===== config.mk =====
export PLATFORM = asap7
export DESIGN_NAME = instr_word_writer_flat
export DESIGN_NICKNAME = d
export VERILOG_FILES = /design/src/rtl/instr_word_writer_if.sv /design/src/rtl/instr_word_writer.sv /design/src/flat_wrapper.sv
export SDC_FILE = /design/constraint.sdc
export NUM_CORES = 1
export LEC_CHECK = 0
export BUFFER_PORTS_ARGS = -buffer_cell BUFx2_ASAP7_75t_R
export CORE_MARGIN = 1.2
export CORE_UTILIZATION = 50
export CORNER = TC
export DETAILED_ROUTE_END_ITERATION = 6
export PLACE_DENSITY = 0.74
export SETUP_SLACK_MARGIN = 30.0
export SLEW_MARGIN = 0
export SYNTH_ARGS = -nofsm -noshare
export SYNTH_HDL_FRONTEND = slang
export SYNTH_SLANG_ARGS = --single-unit

===== constraint.sdc =====
# times in ps, capacitances in fF
create_clock -name clk -period 715 [get_ports clk]
set_input_delay 143 -clock clk [delete_from_list [all_inputs] [get_ports clk]]
set_output_delay 143 -clock clk [all_outputs]
set_load 3 [all_outputs]

===== src/rtl/instr_word_writer_if.sv =====
// Bus between the loader/debug controller and the word writer, plus the
// writer's 8-bit program-memory write port.
interface instr_word_writer_if #(
    parameter int ADDR_W = 13
);
    logic              start;
    logic [15:0]       word_in;
    logic [ADDR_W-1:0] addr_in;
    logic              busy;
    logic              done;
    logic [ADDR_W-1:0] addr_out;
    logic [7:0]        data_out;
    logic              data_oe;
    logic              wr;

    modport master (
        output start, word_in, addr_in,
        input  busy, done, addr_out, data_out, data_oe, wr
    );

    modport slave (
        input  start, word_in, addr_in,
        output busy, done, addr_out, data_out, data_oe, wr
    );
endinterface


===== src/rtl/instr_word_writer.sv =====
// Writes a 16-bit word to byte-wide program memory, high byte at A then low
// byte at A+1, with a setup cycle and a (WAIT+1)-cycle strobe per byte.
module instr_word_writer #(
    parameter int ADDR_W = 13,
    parameter int WAIT   = 0    // 0..15
) (
    input  logic clk,
    input  logic rst,
    instr_word_writer_if.slave bus
);
    typedef enum logic [2:0] {
        S_IDLE,
        S_HI_SETUP,
        S_HI_STROBE,
        S_LO_SETUP,
        S_LO_STROBE,
        S_DONE
    } state_t;

    localparam logic [3:0] WAIT_LAST = 4'(WAIT);

    state_t            state_q, state_d;
    logic [3:0]        wait_cnt_q, wait_cnt_d;
    logic [15:0]       word_q, word_d;
    logic [ADDR_W-1:0] addr_q, addr_d;

    logic              busy_q, busy_d;
    logic              done_q, done_d;
    logic [ADDR_W-1:0] addr_out_q, addr_out_d;
    logic [7:0]        data_out_q, data_out_d;
    logic              data_oe_q, data_oe_d;
    logic              wr_q, wr_d;

    // Next-state: DONE accepts a new request exactly like IDLE so words can
    // be written back-to-back without an idle gap.
    always_comb begin
        state_d    = state_q;
        wait_cnt_d = wait_cnt_q;
        word_d     = word_q;
        addr_d     = addr_q;
        case (state_q)
            S_IDLE, S_DONE: begin
                state_d    = S_IDLE;
                wait_cnt_d = '0;
                if (bus.start) begin
                    word_d  = bus.word_in;
                    addr_d  = bus.addr_in;
                    state_d = S_HI_SETUP;
                end
            end
            S_HI_SETUP: state_d = S_HI_STROBE;
            S_HI_STROBE: begin
                if (wait_cnt_q == WAIT_LAST) begin
                    wait_cnt_d = '0;
                    state_d    = S_LO_SETUP;
                end else begin
                    wait_cnt_d = wait_cnt_q + 4'd1;
                end
            end
            S_LO_SETUP: state_d = S_LO_STROBE;
            S_LO_STROBE: begin
                if (wait_cnt_q == WAIT_LAST) begin
                    wait_cnt_d = '0;
                    state_d    = S_DONE;
                end else begin
                    wait_cnt_d = wait_cnt_q + 4'd1;
                end
            end
            default: begin
                state_d    = S_IDLE;
                wait_cnt_d = '0;
            end
        endcase
    end

    // Outputs are decoded from the next state so that the registered bus
    // shows each state's values during that state's own cycles.
    always_comb begin
        busy_d     = 1'b0;
        done_d     = 1'b0;
        addr_out_d = '0;
        data_out_d = 8'h00;
        data_oe_d  = 1'b0;
        wr_d       = 1'b0;
        case (state_d)
            S_HI_SETUP, S_HI_STROBE: begin
                busy_d     = 1'b1;
                data_oe_d  = 1'b1;
                addr_out_d = addr_d;
                data_out_d = word_d[15:8];
                wr_d       = (state_d == S_HI_STROBE);
            end
            S_LO_SETUP, S_LO_STROBE: begin
                busy_d     = 1'b1;
                data_oe_d  = 1'b1;
                addr_out_d = addr_d + 1'b1;
                data_out_d = word_d[7:0];
                wr_d       = (state_d == S_LO_STROBE);
            end
            S_DONE:  done_d = 1'b1;
            default: done_d = 1'b0;
        endcase
    end

    always_ff @(posedge clk) begin
        if (rst) begin
            state_q    <= S_IDLE;
            wait_cnt_q <= '0;
            word_q     <= '0;
            addr_q     <= '0;
            busy_q     <= 1'b0;
            done_q     <= 1'b0;
            addr_out_q <= '0;
            data_out_q <= 8'h00;
            data_oe_q  <= 1'b0;
            wr_q       <= 1'b0;
        end else begin
            state_q    <= state_d;
            wait_cnt_q <= wait_cnt_d;
            word_q     <= word_d;
            addr_q     <= addr_d;
            busy_q     <= busy_d;
            done_q     <= done_d;
            addr_out_q <= addr_out_d;
            data_out_q <= data_out_d;
            data_oe_q  <= data_oe_d;
            wr_q       <= wr_d;
        end
    end

    assign bus.busy     = busy_q;
    assign bus.done     = done_q;
    assign bus.addr_out = addr_out_q;
    assign bus.data_out = data_out_q;
    assign bus.data_oe  = data_oe_q;
    assign bus.wr       = wr_q;
endmodule


===== src/flat_wrapper.sv =====
// flat-port wrapper written by rule: the top's interface ports become plain ports
module instr_word_writer_flat 
#(
    parameter int ADDR_W = 13,
    parameter int WAIT   = 0            
)
  (clk, rst, bus_start, bus_word_in, bus_addr_in, bus_busy, bus_done, bus_addr_out, bus_data_out, bus_data_oe, bus_wr);
  instr_word_writer_if #(.ADDR_W(ADDR_W)) bus_i ();
  input  logic clk;
  input  logic rst;
  input wire logic [$bits(bus_i.start)-1:0] bus_start;
  input wire logic [$bits(bus_i.word_in)-1:0] bus_word_in;
  input wire logic [$bits(bus_i.addr_in)-1:0] bus_addr_in;
  output wire logic [$bits(bus_i.busy)-1:0] bus_busy;
  output wire logic [$bits(bus_i.done)-1:0] bus_done;
  output wire logic [$bits(bus_i.addr_out)-1:0] bus_addr_out;
  output wire logic [$bits(bus_i.data_out)-1:0] bus_data_out;
  output wire logic [$bits(bus_i.data_oe)-1:0] bus_data_oe;
  output wire logic [$bits(bus_i.wr)-1:0] bus_wr;
  assign bus_i.start = bus_start;
  assign bus_i.word_in = bus_word_in;
  assign bus_i.addr_in = bus_addr_in;
  assign bus_busy = bus_i.busy;
  assign bus_done = bus_i.done;
  assign bus_addr_out = bus_i.addr_out;
  assign bus_data_out = bus_i.data_out;
  assign bus_data_oe = bus_i.data_oe;
  assign bus_wr = bus_i.wr;
  instr_word_writer #(.ADDR_W(ADDR_W), .WAIT(WAIT)) u_core (.clk(clk), .rst(rst), .bus(bus_i));
endmodule

; After elaboration in Yosys (flattened, before gate mapping)
; Cells that the tools add are included.
[word_totals]
regBits = 60
out_inout_bits = 25
wordCells = 44
[classes]
n_addsub = 2
eq_ne = 10
reduce_logical = 8
muxes = 15
[op_table]
columns = cell, count
row1 = $mux 16, 2
row2 = $mux 13, 2
row3 = $pmux 13 s2, 1
row4 = $pmux 8 s2, 1
row5 = $pmux 3 s5, 1
row6 = $add 13x1->13 const B, 1
row7 = $eq 3x2->1 const B, 4
row8 = $eq 3x3->1 const B, 4
row9 = $reduce_or 2->1, 5
row10 = $pmux 4 s2, 1
row11 = $eq 3x1->1 const B, 2
row12 = $mux 3, 2
row13 = $add 4x1->4 const B, 1
row14 = $logic_not 4->1, 1
row15 = $mux 4, 1
row16 = $reduce_or 4->1, 1
row17 = $logic_not 3->1, 1
row18 = $mux 1, 3
row19 = $pmux 1 s2, 1

; Logic depth before layout (Yosys ltp)
; Gate-level depths: netlist of run 1.
[logic_depth]
depth_word = 6
depth_mapped = 8
depth_no_buf = 6

; Least setup slack after synthesis of run 1
; Ideal clock, no wire load.
[synth_timing]
kind = input port to flip-flop
start = input bus_start
end = register u_core.addr_out_q[10], in the netlist u_core.bus.addr_out[10]
path_slack_ps = 348.7
setup_time_ps = 20.3
path_stages = 7
arrival_ps = 346.0
cell_sequence = AND2x4 -> BUFx3 -> AND4x1 -> AO21x2 -> AND4x2 -> AND5x1 -> AO221x2
[synth_via]
elab_chain_len = 5
[synth_lines]
columns = element, line_no
row1 = from (decl), flat_wrapper.sv:11  ; input wire logic [$bits(bus_i.start)-1:0] bus_start;
row2 = branches (longest 4 deep; another with $add 13x1->13), -
row3 = $pmux 13 s2 *, instr_word_writer.sv:85  ; case (state_d)
row4 = to (signal assigned), instr_word_writer.sv:124  ; addr_out_q <= addr_out_d;
row5 = to (decl), instr_word_writer.sv:29  ; logic [ADDR_W-1:0] addr_out_q, addr_out_d;
; Every way passes the cells marked *.
; A chain may end at the register's enable or synchronous reset.

; Worst setup path after layout of run 1
[layout_timing]
start = register u_core.state_q[2]
end = register u_core.addr_out_q[3], in the netlist u_core.bus.addr_out[3]
[layout_via]
elab_chain_len = 6
[layout_lines]
columns = element, line_no
row1 = from (decl), instr_word_writer.sv:22  ; state_t state_q, state_d;
row2 = from (signal assigned), instr_word_writer.sv:118  ; state_q <= state_d;
row3 = branches (longest 5 deep; another with $add 13x1->13), -
row4 = $pmux 13 s2 *, instr_word_writer.sv:85
; Marked as above.

==> results.toml, run 1 <==
[placement]
postPlaceCellArea_um2 = 46.7
place_ws_ps = 217
globalplace.congestion = 0.564
dp_hpwl_um = 525
io_buffer_count = 56

[yosys]
ys_warn_count = 1
seq_area_frac_synth_pct = 41.3
netlist_instances = 327
synth-seq-cells = 60
syn_area_um2 = 42.4
yosysTopAreaCell = "DFFHQNx1"
syn_area_per_cell_um2 = 0.130
ys_types = 32
yosys.area.top_type_share_pct = 41.3
synth_area_leaders = "DFFHQNx1 (41%), OA211x2 (10%), NAND2x1 (5.2%)"
syn_nets = 359

[clocking]
cts_hold_buf = 0
clock-sinks = 60
cts_made_buffers = 9
cts_resized = 0
clk_transition_reported_paths_ps = 29
cts_tree = "built"
cts_setup_buffers = 0
cts-root-buf = "BUFx2"
clockBufferDepth = 2
clock_latency_ps = 62
h-tree-depth = 3

[timing]
period_needed_ps = 477
hold_viol_final = 0
relSlewSlack_pct = 31.0
setup_viol = 0
setup_tns_ps = 0
clock.fmax_ghz = 2.10
finalCritPeriodShare_pct = 66.7
fin_worst_skew_ps = 5.82
rsz0062_at_grt = "no"
drv_slew = 0
worst_slack_ps = 238
tightestPinTransition_ps = 221

[drt]
wl_m4_um = 76
wl_m2_um = 297
post-route-drc-count = 0
dr.pass1.iters = 4
vias_per_cell = 6.72
vias = 2992
routed_wl_um = 750
wl_m3_um = 336
drt_iter0_drc = 117
wire_per_inst_um = 1.69
drtAntennaViolNets = 0

[critical_path]
critPathLaunchType = "flop"
regToRegStartpoint = "u_core.state_q[2]$_SDFF_PP0_"
cp_top_family = "XOR/XNOR gates"
crit_path_cell_trace = "XNOR2x1 > NAND2x1 > BUFx3 > AO221x1 > XNOR2x2 > AO22x1 > AND2x2"
cp_data_arrival_time_ps = 537
slowest_delay_ps = 91
worstPathMaxFanout = 59
crit_type = "flop to flop"
critPathBufInv = 1
cp.required_ps = 775
slowest_stage = "DFFHQNx1"
worst_setup_path_end_kind = "flop"
cp-startpoint = "u_core.state_q[2]$_SDFF_PP0_"

[global_route]
grt.busiest_layer = "M2"
m2_usage_pct = 15.8
m4_usage_pct = 2.62
overflow = 0
grt_max_degree = 60
use_m3_pct = 12.5
grt_usage_pct = 6.99
first_global_vias = 2767
grt_pass1_wl_um = 1240

[pwr]
ir_worst_vdd_v = 0.00203
total_power_w = 0.000355
powerDensity_nw_per_um2 = 7330
cellLeakagePower_nw = 41.9

[cells_and_area]
fin_area_um2 = 48.4
layout.nets = 406
diodes = 0
drive_gt1_share_pct = 43.3
syn_to_final_growth_pct = 14.2

[status]
outcome = "finished, final reports clean"

[hold_path]
hold_path.class = "flop to flop"
min_from = "u_core.wait_cnt_q[2]$_SDFFE_PP0N_"

[floorplan]
core_area_um2 = 81.3
die-area_um2 = 135
fp.dieH_um = 11.6
pin_count = 57
die_w_um = 11.6
rows = 33
start_util_pct = 52.1

[flow_run]
drv.max_cap_violation_count = 0
## stage by stage
| step | hold WS (ps) | cells | utilization (%) |
|---|---|---|---|
| CTS | 58.5 | 445 | 59.5 |
| global placement | 57.8 | 429 | 57.5 |
| detailed placement | 59.5 | 429 | 57.5 |
| global route | 62.6 | 445 | 59.5 |
| finish | 58.6 | 445 | 59.5 |
| floorplan | 56.3 | 327 | - |
## layout by cell type (no fill, tap or decap), drive strengths merged
| cell | count |
|---|---|
| AO22 | 2 |
| AND4 | 8 |
| AO32 | 3 |
| OA33 | 1 |
| NAND2 | 25 |
| AO221 | 5 |
| AND2 | 24 |
| AOI21 | 5 |
| NOR2 | 15 |
| OA21 | 14 |
| OR3 | 6 |
| AND5 | 2 |
| NAND3 | 1 |
| INV | 40 |
| OAI21 | 4 |
| DFFHQN | 60 |
| OR4 | 1 |
| XOR2 | 6 |
| AO21 | 23 |
| OR2 | 2 |
| BUF | 71 |
| AND3 | 18 |
| AOI22 | 1 |
| XNOR2 | 4 |
| OA211 | 38 |
## flip-flops by register name, indices dropped and copies added, names as in the netlist
name and cells:
u_core.word_q 16, u_core.addr_q 13, u_core.bus.addr_out 13, u_core.bus.data_out 8, u_core.wait_cnt_q 4, u_core.state_q 3
u_core.bus.busy 1, u_core.bus.done 1, u_core.bus.wr 1
## final timing paths
| path | to | slack (ps) | depth (start not counted) |
|---|---|---|---|
| max | u_core.bus.addr_out[3]$_SDFF_PP0_ | 238 | 7 |
| min | u_core.wait_cnt_q[2]$_SDFFE_PP0N_ | 59 | 1 |
| max reg2reg | u_core.bus.addr_out[3]$_SDFF_PP0_ | 238 | 7 |
| min reg2reg | u_core.wait_cnt_q[2]$_SDFFE_PP0N_ | 59 | 1 |
## metal layers
layer  share of wire [%]  up-vias
M7                     0        -
M6                     0        0
M5                   5.3        0
M4                    10       46
M3                    45      171
M2                    40     1552
M1                     -     1223
## cell families (layout without fill, tap and decap cells)
kind of cell | after synthesis | count (layout) | synth area share [%]
XOR/XNOR | 10 | 10 | 3.82
AND/OR/NAND/NOR | 102 | 102 | 21.9
flip-flops | 60 | 60 | 41.3
buffers and inverters | 59 | 111 | 8.05
AO/OA/AOI/OAI | 96 | 96 | 25.0
## where the power goes
group | internal [W] | total (W) | switching (W)
registers | 0.000133 | 0.000145 | 0.0000117
clock network | 0.0000364 | 0.0000730 | 0.0000366
logic | 0.0000650 | 0.000137 | 0.0000719
total | 0.000234 | 0.000355 | 0.000120
## synthesized netlist by cell type
| cell type | number |
|---|---|
| BUFx2 | 14 |
| AND5x1 | 2 |
| OA211x2 | 38 |
| XNOR2x1 | 1 |
| OA21x2 | 14 |
| BUFx3 | 5 |
| XNOR2x2 | 3 |
| AO21x1 | 22 |
| AND3x1 | 18 |
| OAI21x1 | 4 |
| OR3x1 | 6 |
| AND4x2 | 1 |
| AND2x2 | 23 |
| AO21x2 | 1 |
| AND4x1 | 7 |
| OR4x1 | 1 |
| AOI21x1 | 5 |
| AO221x1 | 4 |
| BUFx6f | 2 |
| NAND3x1 | 1 |
| NAND2x1 | 25 |
| AO221x2 | 1 |
| AOI22x1 | 1 |
| OR2x2 | 2 |
| AO22x1 | 2 |
| AND2x4 | 1 |
| INVx1 | 38 |
| AO32x1 | 3 |
| OA33x2 | 1 |
| XOR2x2 | 6 |
| DFFHQNx1 | 60 |
| NOR2x1 | 15 |
## final cells by class
type	instances	area (um^2)
fill	442	32.9
timing repair buffer	57	4.17
clock buffer	14	1.52
inverter	38	1.66
sequential	60	17.5
clock inverter	2	0.146
multi-input combinational	208	21.5
tap	66	1.92
(Power assumes the default switching activity.)
==> run 2: changes to the inputs <==
- PLACE_DENSITY: 0.74 -> 0.76
- clock period: 715 -> 430 ps (I/O delays scaled with it)
==> results.toml, run 2 (synthesis gave the netlist of run 1 again) <==
[timing]
fin_worst_skew_ps = 5.12
setup_viol = 0
worst_slack_ps = 55.9
rsz0062_at_grt = "no"
hold_viol_final = 0
setup_tns_ps = 0
period_needed_ps = 374
clock.fmax_ghz = 2.67
finalCritPeriodShare_pct = 87.0
tightestPinTransition_ps = 111
drv_slew = 0
relSlewSlack_pct = 65.3

[cells_and_area]
largest_reg_flops = 16
drive_gt1_share_pct = 44.1
diodes = 0
final_cell_mix = "BUFx2 (66), DFFHQNx1 (60), INVx1 (38), OA211x2 (38), NAND2x1 (24)"
final_util_pct = 59.8
syn_to_final_growth_pct = 14.8
layout_commonest_cell = "BUFx2"
fin_area_um2 = 48.6
layout.nets = 410
regMostFlops = "u_core.word_q"

[critical_path]
cp.required_ps = 490
slowest_stage = "DFFHQNx1"
worstPathMaxFanout = 64
r2r_end = "u_core.bus.addr_out[3]$_SDFF_PP0_"
crit_type = "flop to flop"
cp-startpoint = "u_core.state_q[0]$_SDFF_PP0_"
critPathLaunchType = "flop"
cp_data_arrival_time_ps = 434
slowest_delay_ps = 83
cp_top_family = "XOR/XNOR gates"
regToRegStartpoint = "u_core.state_q[0]$_SDFF_PP0_"
crit_path_cell_trace = "XNOR2x1 > NAND2x2 > BUFx10 > AO221x1 > XNOR2x2 > AO22x1 > AND2x2"
critPathBufInv = 1
worst-r2r-setup-slack_ps = 56
worst_setup_path_end_kind = "flop"
worstRegToRegCells = 7

[clocking]
clock_latency_ps = 62
cts_tree = "built"
cts_setup_buffers = 0
h-tree-depth = 3
cts-root-buf = "BUFx2"
clockBufferDepth = 2
clock-sinks = 60
cts_made_buffers = 9
cts_hold_buf = 0
clk_transition_reported_paths_ps = 29

[pwr]
ir_worst_vdd_v = 0.00257
powerDensity_nw_per_um2 = 11900
cellLeakagePower_nw = 42.3

[drt]
wire_per_inst_um = 1.67
post-route-drc-count = 0
drtAntennaViolNets = 0
wl_m2_um = 285
dr.pass1.iters = 4
drt_iter0_drc = 92
wl_m4_um = 65
vias_per_cell = 6.66
wl_m3_um = 359
vias = 2991
routed_wl_um = 752

[flow_run]
drv.max_cap_violation_count = 0

[global_route]
grt_pass1_wl_um = 1240
grt_max_degree = 65
grt_usage_pct = 6.97
overflow = 0
first_global_vias = 2822

[placement]
io_buffer_count = 56
place_ws_ps = 49.7
postPlaceCellArea_um2 = 47.2
dp_hpwl_um = 534
globalplace.congestion = 0.546

[hold_path]
holdPathEnd = "u_core.state_q[0]$_SDFF_PP0_"
whs_path_depth = 2
hold_path.class = "input pin to flop"
min_from = "rst"

[floorplan]
start_util_pct = 52.1
die-area_um2 = 135
die_w_um = 11.6
fp.dieH_um = 11.6
rows = 33
core_area_um2 = 81.3
pin_count = 57

[status]
outcome = "finished, final reports clean"
==> run 2: changes by cell type in the layout (fill, tap and decap cells not counted), sizes merged <==
cell / previous run / this run
BUF: 71 / 74
INV: 40 / 41
==> run 2: power breakdown <==
group	internal (W)	leakage, nW	total (W)	switching, W
registers	0.000221	13.4	0.000238	0.0000170
logic	0.000111	27.4	0.000235	0.000123
clock network	0.0000440	1.49	0.000104	0.0000598
total	0.000376	42.3	0.000577	0.000200
==> run 2: through the flow <==
| step | std cells | total power [W] | hold WS, ps |
|---|---|---|---|
| 6_report | 449 | 0.000577 | 46.8 |
| 3_5_place_dp | 433 | 0.000479 | 59.6 |
| 5_1_grt | 449 | 0.000597 | 44.1 |
| 3_3_place_gp | 433 | 0.000477 | 57.6 |
| 4_1_cts | 449 | 0.000577 | 46.2 |
| 2_1_floorplan | 327 | 0.000450 | 56.3 |
==> run 2: area by class of cell <==
cell class	instances	area, um^2
Timing Repair Buffer	61	4.64
Inverter	38	1.66
Sequential cell	60	17.5
Clock inverter	3	0.219
Tap cell	66	1.92
Fill cell	445	32.7
Clock buffer	13	1.17
Multi-Input combinational cell	208	21.5
==> run 2: worst register-to-register path: stages, from the launching register on <==
cell	delay, ps
DFFHQNx1	83
XNOR2x1	60
NAND2x2	46
BUFx10	44
AO221x1	60
XNOR2x2	35
AO22x1	25
AND2x2	20
==> run 2: worst max path at each step <==
stage | endpoint | cells past startpoint
4_1_cts | u_core.bus.addr_out[7]$_SDFF_PP0_ | 7
2_1_floorplan | u_core.bus.addr_out[10]$_SDFF_PP0_ | 7
5_1_grt | u_core.bus.addr_out[3]$_SDFF_PP0_ | 7
3_5_place_dp | u_core.bus.addr_out[7]$_SDFF_PP0_ | 7
6_report | u_core.bus.addr_out[3]$_SDFF_PP0_ | 7
3_3_place_gp | u_core.bus.addr_out[4]$_SDFF_PP0_ | 7
==> run 2: per-layer routing <==
metal,part of all wire (%),vias to the layer above,global-route usage (%)
M5,5.5,0,3.43
M2,38,1555,15.0
M1,-,1230,-
M4,8.6,45,2.32
M6,0,0,0
M3,48,161,13.5
M7,0,-,0
==> run 2: timing repair <==
action                                  CTS  global route
hold endpoints to repair                  0             0
gates resized for setup                   0             1
endpoints found under the setup margin    0             2
